## src/rtl/present80_dec_if.sv

```systemverilog
// Request/response bundle for the PRESENT-80 decryption core.
// Handshake: a request transfers on a rising edge where in_valid && in_ready;
// in_ready is high only while the core is idle, so in_valid seen while busy is
// dropped. The result side has no backpressure: out_valid is a single-cycle
// pulse and pt_out keeps the last plaintext until the next one is written.
interface present80_dec_if;
  logic        in_valid;
  logic        in_ready;
  logic [63:0] ct_in;
  logic [79:0] key_in;
  logic        out_valid;
  logic [63:0] pt_out;
  logic        busy;

  modport master (
    output in_valid, ct_in, key_in,
    input  in_ready, out_valid, pt_out, busy
  );

  modport slave (
    input  in_valid, ct_in, key_in,
    output in_ready, out_valid, pt_out, busy
  );
endinterface

```

## src/rtl/present80_dec.sv

```systemverilog
// Iterative PRESENT-80 decryption core. The key register is first walked
// forward to the last round key, then the cipher is unwound one round per
// cycle while the key schedule runs backwards alongside it.
module present80_dec #(
  parameter int ROUNDS = 31
) (
  input  logic           clk,
  input  logic           rst_n,
  present80_dec_if.slave bus
);

  localparam logic [4:0] LAST_RC = 5'(ROUNDS);

  typedef enum logic [1:0] {IDLE, KEYEXP, DEC, FINAL} fsm_t;

  fsm_t        fsm;
  logic [63:0] state;
  logic [79:0] key;
  logic [4:0]  rc;
  logic [63:0] pt_q;
  logic        out_valid_q;

  logic [79:0] key_fwd;
  logic [79:0] key_rev;
  logic [63:0] state_nxt;

  function automatic logic [3:0] sbox(input logic [3:0] x);
    case (x)
      4'h0: return 4'hC;  4'h1: return 4'h5;  4'h2: return 4'h6;  4'h3: return 4'hB;
      4'h4: return 4'h9;  4'h5: return 4'h0;  4'h6: return 4'hA;  4'h7: return 4'hD;
      4'h8: return 4'h3;  4'h9: return 4'hE;  4'hA: return 4'hF;  4'hB: return 4'h8;
      4'hC: return 4'h4;  4'hD: return 4'h7;  4'hE: return 4'h1;  default: return 4'h2;
    endcase
  endfunction

  function automatic logic [3:0] inv_sbox(input logic [3:0] x);
    case (x)
      4'h0: return 4'h5;  4'h1: return 4'hE;  4'h2: return 4'hF;  4'h3: return 4'h8;
      4'h4: return 4'hC;  4'h5: return 4'h1;  4'h6: return 4'h2;  4'h7: return 4'hD;
      4'h8: return 4'hB;  4'h9: return 4'h4;  4'hA: return 4'h6;  4'hB: return 4'h3;
      4'hC: return 4'h0;  4'hD: return 4'h7;  4'hE: return 4'h9;  default: return 4'hA;
    endcase
  endfunction

  // Inverse bit permutation: bit j lands on 4*j mod 63, bit 63 is fixed.
  function automatic logic [63:0] inv_perm(input logic [63:0] x);
    logic [63:0] o;
    o = '0;
    for (int j = 0; j < 63; j++) begin
      o[(4 * j) % 63] = x[j];
    end
    o[63] = x[63];
    return o;
  endfunction

  function automatic logic [63:0] inv_sub(input logic [63:0] x);
    logic [63:0] o;
    o = '0;
    for (int n = 0; n < 16; n++) begin
      o[4*n +: 4] = inv_sbox(x[4*n +: 4]);
    end
    return o;
  endfunction

  // Forward key step: rotate left 61, S-box top nibble, mix in the counter.
  always_comb begin
    key_fwd          = {key[18:0], key[79:19]};
    key_fwd[79:76]   = sbox(key_fwd[79:76]);
    key_fwd[19:15]   = key_fwd[19:15] ^ rc;
  end

  // Reverse key step: undo the forward step in exactly the opposite order.
  always_comb begin
    key_rev          = key;
    key_rev[19:15]   = key_rev[19:15] ^ rc;
    key_rev[79:76]   = inv_sbox(key_rev[79:76]);
    key_rev          = {key_rev[60:0], key_rev[79:61]};
  end

  // One inverse round: strip the round key, undo the permutation, undo the S-layer.
  always_comb begin
    state_nxt = inv_sub(inv_perm(state ^ key[79:16]));
  end

  // Control FSM and datapath registers; reset aborts any block in flight.
  always_ff @(posedge clk or negedge rst_n) begin
    if (!rst_n) begin
      fsm         <= IDLE;
      state       <= '0;
      key         <= '0;
      rc          <= '0;
      pt_q        <= '0;
      out_valid_q <= 1'b0;
    end else begin
      out_valid_q <= 1'b0;
      case (fsm)
        IDLE: begin
          if (bus.in_valid) begin
            state <= bus.ct_in;
            key   <= bus.key_in;
            rc    <= 5'd1;
            fsm   <= KEYEXP;
          end
        end
        KEYEXP: begin
          key <= key_fwd;
          if (rc == LAST_RC) begin
            rc  <= LAST_RC;
            fsm <= DEC;
          end else begin
            rc <= rc + 5'd1;
          end
        end
        DEC: begin
          state <= state_nxt;
          key   <= key_rev;
          rc    <= rc - 5'd1;
          if (rc == 5'd1) begin
            fsm <= FINAL;
          end
        end
        FINAL: begin
          pt_q        <= state ^ key[79:16];
          out_valid_q <= 1'b1;
          fsm         <= IDLE;
        end
        default: fsm <= IDLE;
      endcase
    end
  end

  assign bus.in_ready  = (fsm == IDLE);
  assign bus.busy      = (fsm != IDLE);
  assign bus.out_valid = out_valid_q;
  assign bus.pt_out    = pt_q;

endmodule

```

## src/flat_wrapper.sv

```systemverilog
// flat-port wrapper written by rule: the top's interface ports become plain ports
module present80_dec_flat 
#(
  parameter int ROUNDS = 31
)
  (clk, rst_n, bus_in_valid, bus_ct_in, bus_key_in, bus_in_ready, bus_out_valid, bus_pt_out, bus_busy);
  present80_dec_if bus_i ();
  input  logic clk;
  input  logic rst_n;
  input wire logic [$bits(bus_i.in_valid)-1:0] bus_in_valid;
  input wire logic [$bits(bus_i.ct_in)-1:0] bus_ct_in;
  input wire logic [$bits(bus_i.key_in)-1:0] bus_key_in;
  output wire logic [$bits(bus_i.in_ready)-1:0] bus_in_ready;
  output wire logic [$bits(bus_i.out_valid)-1:0] bus_out_valid;
  output wire logic [$bits(bus_i.pt_out)-1:0] bus_pt_out;
  output wire logic [$bits(bus_i.busy)-1:0] bus_busy;
  assign bus_i.in_valid = bus_in_valid;
  assign bus_i.ct_in = bus_ct_in;
  assign bus_i.key_in = bus_key_in;
  assign bus_in_ready = bus_i.in_ready;
  assign bus_out_valid = bus_i.out_valid;
  assign bus_pt_out = bus_i.pt_out;
  assign bus_busy = bus_i.busy;
  present80_dec #(.ROUNDS(ROUNDS)) u_core (.clk(clk), .rst_n(rst_n), .bus(bus_i));
endmodule
```

## config.mk

```make
export PLATFORM = asap7
export DESIGN_NAME = present80_dec_flat
export DESIGN_NICKNAME = d
export VERILOG_FILES = /design/src/rtl/present80_dec_if.sv /design/src/rtl/present80_dec.sv /design/src/flat_wrapper.sv
export SDC_FILE = /design/constraint.sdc
export NUM_CORES = 1
export LEC_CHECK = 0
export BUFFER_PORTS_ARGS = -buffer_cell BUFx4_ASAP7_75t_R
export CORE_MARGIN = 3
export CORE_UTILIZATION = 40
export CORNER = BC
export DETAILED_ROUTE_END_ITERATION = 8
export HOLD_SLACK_MARGIN = 2.0
export PLACE_DENSITY = 0.57
export SLEW_MARGIN = 10
export SYNTH_ARGS = -nofsm -noshare
export SYNTH_HDL_FRONTEND = slang
export SYNTH_SLANG_ARGS = --single-unit
export TNS_END_PERCENT = 20
```

## constraint.sdc

```tcl
# times in ps, capacitances in fF
create_clock -name clk -period 370 [get_ports clk]
set_input_delay 74 -clock clk [delete_from_list [all_inputs] [get_ports clk]]
set_output_delay 74 -clock clk [all_outputs]
set_load 5 [all_outputs]
```

==> results by stage, run 1 <==
Detailed routing:
- The DRC marker count from the first detailed-route iteration is 456.
- Wires add up to ~7200 microns.
- After detailed routing, the average wire length per cell comes to approximately 3.3 microns.
- After detailed routing, the M4 layer carries roughly 800 microns of wire.
- The detail route stage leaves a number of antenna-violating nets equal to 0.
- The count of vias placed by the detailed router is around 18k.
- After detailed routing, the M3 layer carries between 3000 and 4000 microns of wire.
- The detailed router put a total of around 2800 microns of wire on M2.
- Dividing the detail-routed via count by the number of cells gives 8.29.
- For this run, design rule violations remaining after detail routing come to 0.
- The number of detailed-route iterations in the first pass is 4.

Cells and area:
- In the final layout, the share of cells above drive strength 1 is 0.400.
- The number of antenna diodes is 0.
- The multi-input logic area is roughly 130 sq um.
- The final cell count without fillers is around 2.2k.
- In the final design database the tool counted 2,145 nets.
- Compared with the post-synthesis result, the final layout area differs by 15.5%.
- In the final layout, flip-flops and latches occupy between 80 and 90 sq um.
- The fill cell instance count of the final layout is between 2k and 3k.

Synth:
- After synthesis, the mean cell area works out to roughly 0.14 sq um.
- The combined area of all synthesized cells is approximately 230 sq um.
- The top-area cell type share of the netlist area is 0.358.
- For this run, the number of Yosys warnings is 1.
- The sequential cell area fraction in the yosys report is 0.358.
- In the post-synthesis netlist, the cell with the most instances is OA21x2.
- The leading area contributor after synthesis is DFFASRHQNx1.
- Counting distinct cell types in the post-synthesis netlist gives 38.
- After synthesis, the cell types taking the most area are DFFASRHQNx1, OA21x2, XNOR2x2.
- In the synthesized netlist the async set-or-reset flop fraction comes to 1.00.
- The dominant synthesized flop cell is DFFASRHQNx1.
- Synthesis inferred about 220 register bits.
- The commonest cells after synthesis are OA21x2, DFFASRHQNx1, NAND2x1.
- In the synthesized netlist, the number of instances is ~1.6k.

Global route:
- The first global-routing pass estimated ~10,000 microns of wire.
- Entering global routing, the biggest net connects between 90 and 100 pins.
- After global routing the overflow that remains totals 0.
- The global-route usage over all layers is 0.0912.
- The via count of the first global-routing pass is about 15k.

Clock network:
- After clock tree synthesis, the clock-pin slew on the worst setup and hold paths is 15 ps.
- Counting along the longest clock path gives a buffer depth of 3.
- The post-CTS resize count is 0.
- The clock insertion delay at the later pin of the skew report is roughly 66 ps.
- CTS built an H-tree with a depth of 1.
- The clock tree from TritonCTS is built.
- The cell sitting at the root of the clock tree is a BUFx8.
- The number of buffers inserted by hold repair at cts is 0.
- Once the clock tree was built, the setup fixing pass inserted 0 buffers.
- The number of buffers created by CTS is 14.
- Counting every sink on the clock net gives roughly 220.

Placed design:
- The congestion estimate from routability-driven global placement came to between 0.5 and 0.6.
- The estimated wirelength of the detail-placed design is between 5000 and 6000 microns.
- Buffers placed on the I/O ports in this run total around 210.
- Once placement completed, the tool counted placed cells totaling around 2.2k.

Timing:
- The number of pins with negative max-slew slack in the final report is 0.
- The share of the clock period used by the worst path is 0.949.
- In the final timing run, aggregate negative setup slack is 0 ps.
- Measured against its own limit, the worst slew margin works out to 0.122.
- Setup violations remaining at the end of the flow were counted as 0.
- The fmax is around 2.8 GHz.
- The worst setup skew after layout is 7.42 ps.
- Setup repair after global routing left no endpoint under its margin.
- The clock period minus worst slack is approximately 350 ps.
- For the pin with the worst max-slew slack, the measured transition is between 200 and 300 ps.
- The count of endpoints failing hold in the final timing report is 0.

Setup path:
- The number of buffers and inverters on the critical path is 3.
- The most critical setup path has its startpoint at u_core.fsm[1].
- For this run, the slowest stage of the critical path takes 56 ps.
- The cell that appears most often on the critical path is BUFx6f.
- Among all stages on the critical path, the largest delay is contributed by DFFASRHQNx1.
- STA classifies the critical path endpoint as a flop.
- The type of origin of the critical path is a flop.
- The category of cells accounting for the largest share of critical-path delay is buffers and inverters.
- The worst flop-to-flop path startpoint is u_core.fsm[1].
- Of all nets on the critical path, the largest fanout is 96.
- The type of the worst setup path is flop to flop.
- The required time at the endpoint of the critical path is just over 400 ps.
- The arrival time at the worst endpoint is 396 ps.
- Traced cell by cell, the critical path runs through BUFx6f -> NAND2x2 -> INVx3 -> AND2x4 -> BUFx6f -> OAI22x1.

Job:
- The max-cap violation count is 0.

Floorplanning:
- The die extent in x is roughly 30 microns.
- 214 I/O pins were placed.
- The core region area is between 500 and 600 sq um.
- The initial core utilization is 0.408.
- The die is ~30 microns tall.
- The number of standard-cell rows in the floorplan is 87.
- The die outline area is 895 sq um.

Worst hold path:
- The worst hold-check path type is primary input to async pin.

Outcome:
- The flow ran to the end, and the final reports show no timing, DRC or antenna violations.
## cell usage in the layout, fill, tap and decap left out, types with 24 or more instances in the layout
master	instances
AOI21x1	26
AND3x1	27
OA211x2	74
AO21x1	72
OAI21x1	24
AND2x2	27
DFFASRHQNx1	216
OR3x1	139
OAI22x1	69
AO221x1	37
INVx1	140
TIEHIx1	216
OA21x2	244
NAND2x1	152
BUFx4	213
XNOR2x2	105
XOR2x2	71
## cell type report
class | count | area share
Clock buffer | 19 | 0.0198
Clock inverter | 2 | 0.000606
Inverter | 144 | 0.0242
Multi-Input combinational cell | 1167 | 0.497
Sequential cell | 216 | 0.310
Tap cell | 174 | 0.0192
Tie cell | 216 | 0.0357
Timing Repair Buffer | 239 | 0.0939
## registers in the layout, summed over array words and instances (netlist names)
name,flops
u_core.key,80
u_core.bus.pt_out,64
u_core.state,64
u_core.rc,5
u_core.fsm,2
u_core.bus.out_valid,1
## final timing paths
check	cells past startpoint	slack, ps	end
setup / recovery	6	19	u_core.key[14]
hold / removal	1	25	u_core.bus.pt_out[5]
setup reg to reg	6	19	u_core.key[14]
hold reg to reg	1	41	u_core.key[1]
max in group asynchronous	2	211	u_core.key[44]
min in group clk	3	29	u_core.state[1]
## cell families (layout without fill, tap and decap cells)
logic type      count (synthesis)  in the layout  share of synthesized area
buf+inv                       261            404                     0.0680
xor+xnor                      180            180                      0.126
simple gates                  397            397                      0.155
flops                         216            216                      0.358
other cells                     1            216                   0.000191
compound gates                590            590                      0.292
## metrics by stage
step	util	cell area (sq um)	setup slack, ps	hold WS, ps
6_report	0.472	264	19.0	25.0
3_3_place_gp	0.461	259	93.3	40.4
2_1_floorplan	-	238	175	38.8
3_5_place_dp	0.461	259	90.6	40.9
4_1_cts	0.471	264	49.1	26.0
5_1_grt	0.472	264	37.1	27.3
## layer usage
metal	GRT usage	share of wire	up-vias
M2	0.216	0.38	10300
M4	0.0297	0.11	169
M7	0	0	-
M3	0.175	0.46	1315
M5	0.0250	0.044	0
M6	0	0	0
M1	-	-	6260
## worst reg2reg max path, stage delays in order, from the launching register on
cell and delay [ps]:
DFFASRHQNx1 56, BUFx6f 35, NAND2x2 59, INVx3 13, AND2x4 18, BUFx6f 22
OAI22x1 126
Power of run 1 is not shown: default switching activity piles up to over one toggle a cycle in this logic, so the estimate is an artifact.
==> run 2: changes to the inputs <==
--- a/config.mk
+++ b/config.mk
@@ -6,7 +6,7 @@
 export NUM_CORES = 1
 export LEC_CHECK = 0
 export BUFFER_PORTS_ARGS = -buffer_cell BUFx4_ASAP7_75t_R
-export CORE_MARGIN = 3
+export CORE_MARGIN = 1
 export CORE_UTILIZATION = 40
 export CORNER = BC
 export DETAILED_ROUTE_END_ITERATION = 8
==> run 2 against run 1 <==
Effect of this change: maximum frequency is 24% higher; core utilization fell by 0.35 points; global-route usage up 2.7 points; flip-flop and latch count unchanged; register-to-register slack improved by 69 ps; clock-buffer cell count is 2 higher; sequential share of layout area decreased by 0.12 points; routed wire length down 6.7%.
==> results by stage, run 2 (synthesized netlist as in run 1, its figures left out) <==
Floorplanning:
- The die span in y was 25.9 microns (was 29.9 microns).
- The number of placed I/O pins was 214 (unchanged).
- The die extent in x came to 25.9 microns (was 29.9 microns).
- The initial core utilization is 0.404 (was 0.408).
- The number of standard-cell rows in the floorplan is 88 (was 87).
- The die outline area came to 672 sq um (was 895 sq um).
- The core region area came to 567 sq um (was 561 sq um).

Detailed routing:
- The sum of routed wire segments on M2 is 2590 microns (was 2760 microns).
- The number of remaining DRC errors is 0 (unchanged).
- The number of nets with antenna violations after detailed routing came to 0 (unchanged).
- The wire length on M3 came to 3240 microns (was 3290 microns).
- The total length of routed wires is 6710 microns (was 7190 microns).
- The number of detailed-route iterations in the first pass is 4 (unchanged).
- The number of vias per cell after detailed routing is 8.11 (was 8.29).
- The count of vias placed by the detailed router is 17.7k (was 18.0k).
- The routed length per instance is 3.07 microns (was 3.30 microns).
- The DRC marker count from the first detailed-route iteration is 397 (was 456).
- The routed length on M4 came to 706 microns (was 823 microns).

Cells and area:
- The net count reported at finish is 2,152 (was 2,145).
- The number of flip-flops under the largest register name is 80 (unchanged).
- The signed area change from the synthesized netlist to the final layout was 16.0% (was 15.5%).
- The most frequent standard cell in the layout excluding fill and tap cells is OA21x2 (unchanged).
- The number of antenna diodes was 0 (unchanged).
- The fill cell instance count of the final layout is 2,910 (was 2,939).
- The register with the most flip-flops is u_core.key (unchanged).
- The ratio of cells with drive above 1 in the final layout is 0.403 (was 0.400).
- Highest-count cells in the layout ignoring fill and taps: OA21x2, DFFASRHQNx1, TIEHIx1 (unchanged).

Setup path:
- The worst flop-to-flop path startpoint is u_core.fsm[0] (was u_core.fsm[1]).
- The type of the worst setup path was flop to flop (unchanged).
- The required time at the endpoint of the critical path is 421 ps (was 415 ps).
- The terminus of the critical flop-to-flop path is u_core.key[38] (was u_core.key[14]).
- The depth of the worst register-to-register path was 6 (unchanged).
- The largest fanout of any net on the critical path is 28 (was 96).
- The arrival time at the worst endpoint is 333 ps (was 396 ps).
- The critical path endpoint category was a flop (unchanged).
- The peak per-stage delay on the critical path is 67 ps (was 56 ps).
- The type of origin of the critical path is a flop (unchanged).
- The standard cell with the maximum stage delay on the critical path was DFFASRHQNx1 (unchanged).
- The beginning of the critical path was u_core.fsm[0] (was u_core.fsm[1]).
- The reg-to-reg setup timing slack is 88 ps (was 19 ps).
- The timing endpoint of the critical path is u_core.key[38] (was u_core.key[14]).
- Sequence of cells on the critical path: OR2x2 -> INVx3 -> NOR2x2 -> BUFx3 -> NOR2x1 -> AO21x1 (was BUFx6f -> NAND2x2 -> INVx3 -> AND2x4 -> BUFx6f -> OAI22x1).

Timing:
- The fmax is 3.54 GHz (was 2.85 GHz).
- The worst path setup slack after routing is 87.6 ps (was 19.0 ps).
- The worst slew margin relative to its limit is 0.381 (was 0.122).
- The clock period minus worst slack is 282 ps (was 351 ps).
- The setup TNS is 0 ps (unchanged).
- The worst setup skew after layout is 5.90 ps (was 7.42 ps).
- Unrepaired setup endpoints after global routing: false (unchanged).
- The count of endpoints failing hold in the final timing report was 0 (unchanged).
- The share of the clock period used by the worst path was 0.763 (was 0.949).
- The number of pins with negative max-slew slack in the final report is 0 (unchanged).
- The setup-violating endpoint count in the final report is 0 (unchanged).
- The slew at the pin with the worst max-slew slack is 198 ps (was 281 ps).

Global route:
- The via count of the first global-routing pass is 15.4k (was 15.1k).
- The total overflow reported by the global router was 0 (unchanged).
- The global-route wire length before repair is 9710 microns (was 10,000 microns).
- The largest net degree at the start of global routing is 78 (was 98).
- The global-route usage over all layers is 0.118 (was 0.0912).

Placed design:
- The minimum setup slack after placement was 83.0 ps (was 90.6 ps).
- The estimated wirelength of the detail-placed design was 5110 microns (was 5450 microns).
- The number of port buffers is 213 (unchanged).
- The weighted congestion reported at the end of routability-driven placement was 0.584 (was 0.580).

Clock network:
- The clock tree from TritonCTS was built (unchanged).
- The number of buffers inserted by hold repair at cts came to 0 (unchanged).
- The clock sink total was 216 (unchanged).
- The total number of H-tree levels was 1 (unchanged).
- The clock tree buffer depth is 3 (unchanged).
- The clock-pin slew of the registers on the worst-case setup and hold paths is 13 ps (was 15 ps).
- The post-CTS resize count was 0 (unchanged).
- The number of buffers inserted to repair setup after CTS is 0 (unchanged).
- The master cell of the clock root buffer is BUFx8 (unchanged).
- The clock insertion delay at the later pin of the skew report was 65 ps (was 66 ps).
- The number of buffers created by CTS came to 14 (unchanged).

Outcome:
- Status: finished, final reports clean (unchanged).

Job:
- The max-cap violation count is 0 (unchanged).

Worst hold path:
- The worst hold-check path type is primary input to async pin (unchanged).
-- run 2: cell count changes in the layout (fill, tap and decap cells not counted), sizes merged --
cell / previous run / this run
BUF: 258 / 267
-- run 2: area by class of cell --
cell class / instances / area, sq um / share of cell area
clock buffers: 21 / 5.66 / 0.0213
repair buffers: 246 / 25.4 / 0.0956
inverters: 144 / 6.40 / 0.0241
clock inverters: 2 / 0.190 / 0.000714
multi-input cells: 1167 / 131 / 0.495
well taps: 176 / 5.13 / 0.0193
tie cells: 216 / 9.45 / 0.0356
flip-flops and latches: 216 / 81.9 / 0.308
-- run 2: metal layers --
layer | GRT usage | share of wire | vias up
M3 | 0.235 | 0.48 | 1249
M5 | 0.0208 | 0.026 | 0
M7 | 0 | 0 | -
M2 | 0.283 | 0.39 | 10057
M1 | - | - | 6279
M6 | 0 | 0 | 0
M4 | 0.0349 | 0.11 | 149
-- run 2: worst min path at each step --
stage,from,endpoint,slack (ps),depth (start not counted)
3_3_place_gp,u_core.key[9],u_core.key[9],40,1
6_report,rst_n,u_core.bus.pt_out[6],21,1
5_1_grt,rst_n,u_core.bus.pt_out[6],24,1
3_5_place_dp,u_core.key[3],u_core.key[3],41,1
4_1_cts,bus_ct_in[1],u_core.state[1],26,3
2_1_floorplan,u_core.state[9],u_core.state[9],39,1
-- run 2: stage by stage --
stage	hold slack, ps	area (sq um)	instances	util
2_1_floorplan	38.8	238	1860	-
3_3_place_gp	40.3	260	2165	0.458
3_5_place_dp	40.6	260	2165	0.458
4_1_cts	26.4	265	2188	0.468
5_1_grt	23.8	265	2188	0.468
6_report	21.2	265	2188	0.468
-- run 2: worst max-delay path: cells and delay by family (launching register included) --
kind                   cells  cell delay [ps]
AO/OA/AOI/OAI              1               12
flip-flops                 1               67
AND/OR/NAND/NOR            3              104
buffers and inverters      2               68
Power of run 2 is left out for the same reason.
==> run 3: changes to the inputs <==
--- a/config.mk
+++ b/config.mk
@@ -5,6 +5,7 @@
 export SDC_FILE = /design/constraint.sdc
 export NUM_CORES = 1
 export LEC_CHECK = 0
+export ABC_AREA = 1
 export BUFFER_PORTS_ARGS = -buffer_cell BUFx4_ASAP7_75t_R
 export CORE_MARGIN = 1
 export CORE_UTILIZATION = 40
==> constraint.sdc (replaced) <==
# times in ps, capacitances in fF
create_clock -name clk -period 280 [get_ports clk]
set_input_delay 56 -clock clk [delete_from_list [all_inputs] [get_ports clk]]
set_output_delay 56 -clock clk [all_outputs]
set_load 5 [all_outputs]
==> run 3 against run 2 <==
Effect of this change: first-iteration DRC count decreased by 6.8%; final cell count up 0.50%; register-to-register slack worse by 61 ps; via count fell by 7.1%; critical endpoint is now u_core.key[50]; flip-flop and latch count did not move; sequential share of layout area is 0.17 points higher; critical path depth stayed put; non-clock buffer count grew 17.
==> results by stage, run 3 <==
Synth:
- The mean area per synthesized cell was 0.138 sq um (was 0.139 sq um).
- The cell with the most instances after synthesis is DFFASRHQNx1 (was OA21x2).
- The proportion of register bits with asynchronous set or reset after synthesis is 1.00 (unchanged).
- The post-synthesis share of cell area spent on full adders, half adders and majority gates is 0 (unchanged).
- Cells taking the most area after synthesis: DFFASRHQNx1, OAI21x1, XOR2x2 (was DFFASRHQNx1, OA21x2, XNOR2x2).
- The largest family of logic cells by synthesized area was compound AO/OA/AOI/OAI gates (unchanged).
- The top-area cell type share of the netlist area is 0.362 (was 0.358).
- The number of storage elements in the synthesis netlist came to 216 (unchanged).
- The post-synthesis compound-gate area fraction is 0.304 (was 0.292).
- Most numerous cell types in the synthesized netlist: DFFASRHQNx1, NOR2x1, AO21x1 (was OA21x2, DFFASRHQNx1, NAND2x1).
- The synthesized netlist cell count is 1,636 (was 1,645).
- The leading area contributor after synthesis is DFFASRHQNx1 (unchanged).
- The post-synthesis simple-gate area fraction is 0.161 (was 0.155).
- The sequential cell area fraction in the yosys report is 0.362 (was 0.358).
- The dominant synthesized flop cell is DFFASRHQNx1 (unchanged).
- The combined area of all synthesized cells is 226 sq um (was 229 sq um).
- The count of synthesis-stage warnings from yosys is 1 (unchanged).
- The count of unique library cells instantiated by Yosys is 34 (was 38).
- The xor-xnor portion of the synthesized cell area was 0.103 (was 0.126).

Clock network:
- The clock tree from TritonCTS was built (unchanged).
- The master cell of the clock root buffer is BUFx8 (unchanged).
- The number of buffers created by CTS was 15 (was 14).
- The clock sink total is 216 (unchanged).
- The post-CTS resize count is 0 (unchanged).
- The clock-pin slew of the registers on the worst-case setup and hold paths is 15 ps (was 13 ps).
- The clock insertion delay at the later pin of the skew report is 67 ps (was 65 ps).
- The total number of H-tree levels is 1 (unchanged).
- The clock tree buffer depth is 3 (unchanged).

Cells and area:
- The fill cell instance count of the final layout came to 2,949 (was 2,910).
- The ratio of cells with drive above 1 in the final layout was 0.310 (was 0.403).
- The net count reported at finish is 2,163 (was 2,152).
- The number of antenna diodes came to 0 (unchanged).
- The end-of-flow core utilization was 0.473 (was 0.468).
- The signed area change from the synthesized netlist to the final layout is 16.6% (was 16.0%).
- The register with the most flip-flops is u_core.key (unchanged).
- The number of flip-flops under the largest register name is 80 (unchanged).
- Highest-count cells in the layout ignoring fill and taps: DFFASRHQNx1, TIEHIx1, BUFx4 (was OA21x2, DFFASRHQNx1, TIEHIx1).

Floorplanning:
- The core region area is 558 sq um (was 567 sq um).
- The number of standard-cell rows in the floorplan is 87 (was 88).
- The number of placed I/O pins came to 214 (unchanged).
- The die span in y is 25.8 microns (was 25.9 microns).
- The die outline area is 665 sq um (was 672 sq um).
- The die extent in x was 25.8 microns (was 25.9 microns).
- The initial core utilization was 0.406 (was 0.404).

Placed design:
- The weighted congestion reported at the end of routability-driven placement came to 0.622 (was 0.584).
- The minimum setup slack after placement came to 38.3 ps (was 83.0 ps).
- The estimated wirelength of the detail-placed design came to 4950 microns (was 5110 microns).
- The number of port buffers is 213 (unchanged).

Detailed routing:
- The number of remaining DRC errors is 0 (unchanged).
- The number of vias per cell after detailed routing is 7.49 (was 8.11).
- The DRC marker count from the first detailed-route iteration came to 370 (was 397).
- The routed length per instance is 2.88 microns (was 3.07 microns).
- The number of detailed-route iterations in the first pass was 4 (unchanged).
- The total length of routed wires was 6330 microns (was 6710 microns).
- The count of vias placed by the detailed router was 16.5k (was 17.7k).
- The number of nets with antenna violations after detailed routing is 0 (unchanged).

Setup path:
- The required time at the endpoint of the critical path is 340 ps (was 421 ps).
- The arrival time at the worst endpoint came to 313 ps (was 333 ps).
- The type of the worst setup path was flop to flop (unchanged).
- The largest fanout of any net on the critical path is 36 (was 28).
- The type of origin of the critical path is a flop (unchanged).
- The critical path endpoint category is a flop (unchanged).

Timing:
- The worst path setup slack after routing is 26.9 ps (was 87.6 ps).
- The worst setup skew after layout is 6.61 ps (was 5.90 ps).
- The share of the clock period used by the worst path was 0.904 (was 0.763).
- The worst hold slack across all endpoints is 6.63 ps (was 21.2 ps).
- The clock period minus worst slack is 253 ps (was 282 ps).
- Unrepaired setup endpoints after global routing: false (unchanged).
- The setup TNS is 0 ps (unchanged).
- The setup-violating endpoint count in the final report came to 0 (unchanged).
- The number of pins with negative max-slew slack in the final report came to 0 (unchanged).
- The fmax is 3.95 GHz (was 3.54 GHz).
- The worst slew margin relative to its limit is 0.261 (was 0.381).
- The slew at the pin with the worst max-slew slack came to 237 ps (was 198 ps).
- The count of endpoints failing hold in the final timing report is 0 (unchanged).

Global route:
- The via count of the first global-routing pass was 14.5k (was 15.4k).
- The largest net degree at the start of global routing came to 60 (was 78).
- The global-route wire length before repair is 9210 microns (was 9710 microns).
- The global-route usage over all layers was 0.113 (was 0.118).
- The total overflow reported by the global router is 0 (unchanged).

Worst hold path:
- The worst hold-check path type is primary input to flop (was primary input to async pin).

Outcome:
- Status: finished, final reports clean (unchanged).

Job:
- The max-cap violation count is 0 (unchanged).
run 3: cell count changes after synthesis, sizes merged, moves of 21 or more:
cell   delta
XOR2     +36
OA211    -73
AO221    -36
AOI21    +55
AO21    +142
OR2      +32
AND4     -21
OAI21   +149
AND2     +39
NAND2    -55
OA21    -192
XNOR2    -71
NOR2    +186
OR3     -137
run 3: cell families after synthesis:
logic type / count (synthesis)
compound gates: 620
simple gates: 412
buf+inv: 242
flops: 216
xor+xnor: 145
other cells: 1
run 3: path summary, 6_finish.rpt:
path / start / end / slack (ps) / cells after the start
max in group asynchronous: rst_n / u_core.key[33] / 176 / 3
setup / recovery: u_core.fsm[1] / u_core.key[50] / 27 / 6
hold / removal: bus_key_in[34] / u_core.key[34] / 7 / 3
setup reg to reg: u_core.fsm[1] / u_core.key[50] / 27 / 6
min in group asynchronous: rst_n / u_core.bus.out_valid / 8 / 2
hold reg to reg: u_core.state[26] / u_core.state[26] / 40 / 1
run 3: cell type report:
class / instances / area (sq um) / share of cell area
clock buffer: 21 / 5.39 / 0.0204
timing repair buffer: 263 / 27.3 / 0.103
multi-input combinational: 1177 / 128 / 0.487
clock inverter: 5 / 0.700 / 0.00265
tap: 174 / 5.07 / 0.0192
sequential: 216 / 81.9 / 0.310
tie: 216 / 9.45 / 0.0358
inverter: 127 / 5.73 / 0.0217
run 3: stage by stage:
step                      cell area (sq um)  std cells
after floorplan                         236       1851
after global placement                  258       2172
after detailed placement                258       2172
after CTS                               264       2199
after global routing                    264       2199
final                                   264       2199
run 3: metal layers:
metal,vias to the layer above,GRT usage,routed length (microns)
M1,5956,-,-
M2,9464,0.293,2730
M3,927,0.213,2920
M4,133,0.0261,528
M5,0,0.0192,160
M6,0,0,0
M7,-,0,0
run 3: critical path, stage by stage, from the launching register on:
cell	delay (ps)
DFFASRHQNx1	65
INVx5	10
NOR2x2	29
NOR2x2	49
BUFx6f	36
AO21x1	24
AO21x2	17
run 3: repair_timing:
item / CTS / global route
setup buffers: 0 / 0
hold buffers: 1 / 0
endpoints found under the hold margin: 1 / 0
setup endpoints to repair: 0 / 0
Power of run 3 is left out for the same reason.
